===== src/rtl/psum_collector.sv =====
// psum_collector: per-column partial-sum lanes with a shared read pointer.
// Skewed column writes are re-aligned and popped as whole rows.
module psum_collector #(
    parameter int col     = 8,
    parameter int bw_psum = 32,
    parameter int depth   = 8
) (
    input  logic                   clk,
    input  logic                   reset,
    input  logic [col-1:0]         in_wr,
    input  logic [col*bw_psum-1:0] in_data,
    input  logic                   rd,
    output logic [col*bw_psum-1:0] out,
    output logic                   o_valid,
    output logic                   o_ready,
    output logic                   o_full,
    output logic                   overflow
);

    localparam int aw = $clog2(depth);
    localparam int cw = aw + 1;

    logic [bw_psum-1:0] mem [col][depth];
    logic [aw-1:0]      wptr [col];
    logic [cw-1:0]      cnt [col];
    logic [aw-1:0]      rptr;

    logic [col-1:0] lane_full;
    logic [col-1:0] lane_nz;
    logic [col-1:0] wr_ok;
    logic           pop;
    logic           drop;

    always_comb begin
        lane_full = '0;
        lane_nz   = '0;
        for (int c = 0; c < col; c++) begin
            lane_full[c] = (cnt[c] == cw'(depth));
            lane_nz[c]   = (cnt[c] != '0);
        end
    end

    assign o_ready = &lane_nz;
    assign o_full  = |lane_full;
    assign pop     = rd & o_ready;
    // A full lane can still take a write when the same edge pops a row.
    assign wr_ok   = in_wr & (~lane_full | {col{pop}});
    assign drop    = |(in_wr & ~wr_ok);

    always_ff @(posedge clk) begin
        if (reset) begin
            for (int c = 0; c < col; c++) begin
                if (wr_ok[c]) begin
                    mem[c][wptr[c]] <= in_data[c*bw_psum +: bw_psum];
                end
            end
        end
    end

    always_ff @(posedge clk) begin
        if (!reset) begin
            rptr     <= '0;
            out      <= '0;
            o_valid  <= 1'b0;
            overflow <= 1'b0;
            for (int c = 0; c < col; c++) begin
                wptr[c] <= '0;
                cnt[c]  <= '0;
            end
        end else begin
            o_valid <= pop;
            if (drop) begin
                overflow <= 1'b1;
            end
            if (pop) begin
                rptr <= rptr + aw'(1);
                for (int c = 0; c < col; c++) begin
                    out[c*bw_psum +: bw_psum] <= mem[c][rptr];
                end
            end
            for (int c = 0; c < col; c++) begin
                if (wr_ok[c]) begin
                    wptr[c] <= wptr[c] + aw'(1);
                end
                case ({wr_ok[c], pop})
                    2'b10:   cnt[c] <= cnt[c] + cw'(1);
                    2'b01:   cnt[c] <= cnt[c] - cw'(1);
                    default: cnt[c] <= cnt[c];
                endcase
            end
        end
    end

endmodule


===== config.mk =====
export PLATFORM = asap7
export DESIGN_NAME = psum_collector
export DESIGN_NICKNAME = d
export VERILOG_FILES = /design/src/rtl/psum_collector.sv
export SDC_FILE = /design/constraint.sdc
export NUM_CORES = 2
export LEC_CHECK = 0
export BUFFER_PORTS_ARGS = -buffer_cell BUFx2_ASAP7_75t_R
export CAP_MARGIN = 20
export CORE_MARGIN = 1
export CORE_UTILIZATION = 45
export CORNER = TC
export CTS_BUF_LIST = BUFx8_ASAP7_75t_R
export CTS_CLUSTER_DIAMETER = 50
export DETAILED_ROUTE_END_ITERATION = 6
export PLACE_DENSITY = 0.74
export SLEW_MARGIN = 25
export SYNTH_ARGS = -nofsm -noshare
export SYNTH_HDL_FRONTEND = slang
export SYNTH_SLANG_ARGS = --single-unit

===== constraint.sdc =====
# times in ps, capacitances in fF
create_clock -name clk -period 370 [get_ports clk]
set_input_delay 0 -clock clk [delete_from_list [all_inputs] [get_ports clk]]
set_output_delay 0 -clock clk [all_outputs]
set_load 10 [all_outputs]

==> results.yml <==
placed_design:
  hpwl_mm: 22.2
  dpl.cell_count: 13048
  dpl_cell_area_um2: 1610
  io_buffers: 526
  gp_congestion: 0.560
power_and_ir_drop:
  power.density_nw_per_um2: 11100
  vdd_drop_max_mv: 6.71
  p_leak_nw: 1940
route:
  wl_per_cell_um: 2.43
  avgViaCountPerCell: 7.58
  vias: 118870
  wl_m2_mm: 14.2
  wl_m4_mm: 4.27
  drc: 0
  first_iter_violations: 2327
  antenna_left: 0
  dr_wl_m3_mm: 18.7
  drtPass1Iterations: 5
  wirelength_mm: 38.1
finish:
  area_growth_pct: 19.7
  layout.cells.non_filler: 15689
  drive_gt1_share_pct: 47.6
  fill_cells: 15993
  num_antenna_cells: 0
  final_core_util_pct: 54.0
  nets: 15111
  finalInstanceArea_um2: 1880
global_routing:
  grt_overflow: 0
  grt_pass1_wl_mm: 56.8
  grt_pass1_vias: 105333
  grt_usage_pct: 11.5
  grt_start_max_net_pins: 141
yosys:
  async_flop_share_pct: 0
  synth_flop_cell: "DFFHQNx1"
  syn_inst: 12296
  synth_seq_cells: 2365
  synth_cell_types: 32
  netlist_area_um2: 1570
  postSynthAreaPerCell_um2: 0.127
  ys.warnings.count: 1
  synth_nets: 12570
  ys_seq_area_share_pct: 44.0
sta:
  relSlewSlack_pct: 21.6
  finalMaxSlewViolations: 0
  fin_skew_ps: 10.1
  max_freq_mhz: 2240
  finalSetupViolations: 1292
  min_period_ps: 445
  timing.hold.ws_ps: 23.9
  tightest_slew_ps: 251
  rsz0062_at_grt: "true"
  hold_violations: 0
  fin_crit_sh_pct: 120
  finalWorstSetupSlack_ps: -75.5
clock_tree:
  cts_tree: "done"
  clk_pin_slew_ps: 16
  cts_made_buffers: 291
  cts_sinks: 2365
  cts_buffer_depth: 4
  cts-root-buf: "BUFx8"
  clk_latency_ps: 131
  htreeDepth: 5
run:
  max-cap-violations: 0
die:
  core-area_um2: 3470
  pin_count: 527
  initial_core_util_pct: 45.1
  die_h_um: 61.0
  fp-row-count: 218
  die_area_um2: 3720
  die_w_um: 61.0
worst_setup_path:
  arrival_ps: 566
  critPathLaunchType: "register"
  crit_path_max_fanout: 79
  path_buf_inv: 2
  criticalPathCategory: "register to register"
  crit_path_frequent_cell: "OA211x2"
  slowest_delay_ps: 101
  critical_path_required_ps: 491
  cp_slowest_cell: "OA211x2"
  crit_chain: "BUFx6f > BUFx24 > OA211x2 > OR3x1 > AO21x1 > OA211x2"
  end_kind: "register"
  cp_top_family: "compound AO/OA/AOI/OAI gates"
status:
  violations: "negative setup slack"
  outcome: "complete, but fails checks"
worst_hold_path:
  min_path_type: "input port to register"
-- where the power goes --
| group | switching, W | internal (W) |
|---|---|---|
| combinational | 0.00150 | 0.00267 |
| sequential | 0.000892 | 0.00968 |
| clock | 0.00279 | 0.00330 |
-- area by class of cell --
class / instances / area, um^2 / area share (%)
Clock buffer: 352 / 61.6 / 3.28
Timing Repair Buffer: 3223 / 289 / 15.4
Tap cell: 656 / 19.1 / 1.02
Clock inverter: 137 / 7.93 / 0.423
Sequential cell: 2365 / 690 / 36.8
Inverter: 1365 / 59.8 / 3.19
Multi-Input combinational cell: 7591 / 748 / 39.9
-- synthesized netlist by cell type, types with 3 or more instances --
library cell / instances / area share, %
NAND2x1: 2721 / 15
DFFHQNx1: 2365 / 44
OA21x2: 1774 / 12
INVx1: 1365 / 3.8
OA211x2: 1293 / 9.6
BUFx2: 744 / 3.5
OR3x1: 656 / 3.7
AO21x1: 570 / 3.2
AND2x2: 207 / 1.2
BUFx3: 160 / 0.89
NOR2x1: 148 / 0.83
OR4x1: 47 / 0.31
BUFx6f: 35 / 0.33
AND3x1: 28 / 0.16
OR5x1: 28 / 0.21
BUFx12f: 25 / 0.42
OAI21x1: 19 / 0.14
AND4x1: 17 / 0.11
OR2x2: 17 / 0.095
XNOR2x2: 16 / 0.16
BUFx4f: 11 / 0.082
OA31x2: 10 / 0.14
AO32x1: 8 / 0.060
FAx1: 7 / 0.091
AOI211x1: 6 / 0.067
NOR3x1: 5 / 0.051
AO211x2: 4 / 0.060
NAND3x1: 3 / 0.031
OAI22x1: 3 / 0.028
-- metrics by stage --
step,power [W],worst slack (ps),setup TNS [ps]
floorplan,0.0140,-16.8,-94.2
global placement,0.0144,-7.32,-153
detailed placement,0.0144,-6.70,-262
CTS,0.0208,-36.7,-12647
global route,0.0214,-62.1,-31363
finish,0.0208,-75.5,-11896
-- logic make-up (layout without fill, tap and decap cells) --
family                   Yosys count  in the layout  synth area share (%)
AND/OR/NAND/NOR                 3877           3877                  21.8
AO/OA/AOI/OAI                   3691           3691                  24.9
flip-flops                      2365           2365                  44.0
buffers and inverters           2340           5077                  9.00
XOR/XNOR                          16             16                 0.164
adder cells (fa/ha/maj)            7              7                0.0912
-- layout by cell type (no fill, tap or decap), drive strengths merged, types with 2 or more instances in the layout --
master / Yosys / routed
XNOR2: 16 / 16
CKINVDC: 0 / 2
FA: 7 / 7
OA211: 1293 / 1293
NOR3: 5 / 5
NAND2: 2721 / 2721
AO31: 2 / 2
DFFHQN: 2365 / 2365
OR3: 656 / 656
OAI22: 3 / 3
OR4: 47 / 47
OAI21: 19 / 19
AND3: 28 / 28
INV: 1365 / 1500
AND4: 17 / 17
AO32: 8 / 8
NAND3: 3 / 3
AND2: 207 / 207
AOI211: 6 / 6
BUF: 975 / 3575
NOR2: 148 / 148
OA21: 1774 / 1774
AO21: 570 / 570
OA31: 10 / 10
OR2: 17 / 17
OR5: 28 / 28
AO211: 4 / 4
-- worst min-delay path, cell delays in order --
cell     delay [ps]
BUFx2            14
BUFx2            17
BUFx2            17
BUFx2            18
BUFx2            18
BUFx2            28
OR3x1            23
NAND2x1          11
AO31x2           19
-- state kept, by name (all words and copies together), names as in the netlist --
signal / count
overflow: 1
cnt: 32
rptr: 3
mem: 2048
out: 256
wptr: 24
o_valid: 1
-- per-layer routing --
layer | global-route usage, % | vias to the layer above | part of all wire, %
M7 | 0 | - | 0
M6 | 0 | 0 | 0
M5 | 1.92 | 2 | 2.5
M4 | 2.43 | 873 | 11
M3 | 23.9 | 7136 | 49
M2 | 27.9 | 65119 | 37
M1 | - | 45740 | -
-- final timing paths --
check	end	slack [ps]	start	cells past startpoint
setup reg to reg	out[93]$_SDFFE_PN0P_	-75	rptr[1]$_SDFFE_PN0P_	6
setup / recovery	out[93]$_SDFFE_PN0P_	-75	rptr[1]$_SDFFE_PN0P_	6
hold reg to reg	mem[0][793]$_DFFE_PP_	65	mem[0][793]$_DFFE_PP_	2
hold / removal	cnt[0][7]$_SDFFCE_PN0P_	24	in_wr[1]	9
-- repair_timing --
item,CTS,global route
pin swaps,35,22
endpoints found under the setup margin,282,2085
resized for setup,280,304
cloned,59,48
hold buffers,1942,0
setup buffers,58,47
hold endpoints to repair,2217,0
Note: power is estimated with default switching activity, not from simulation.
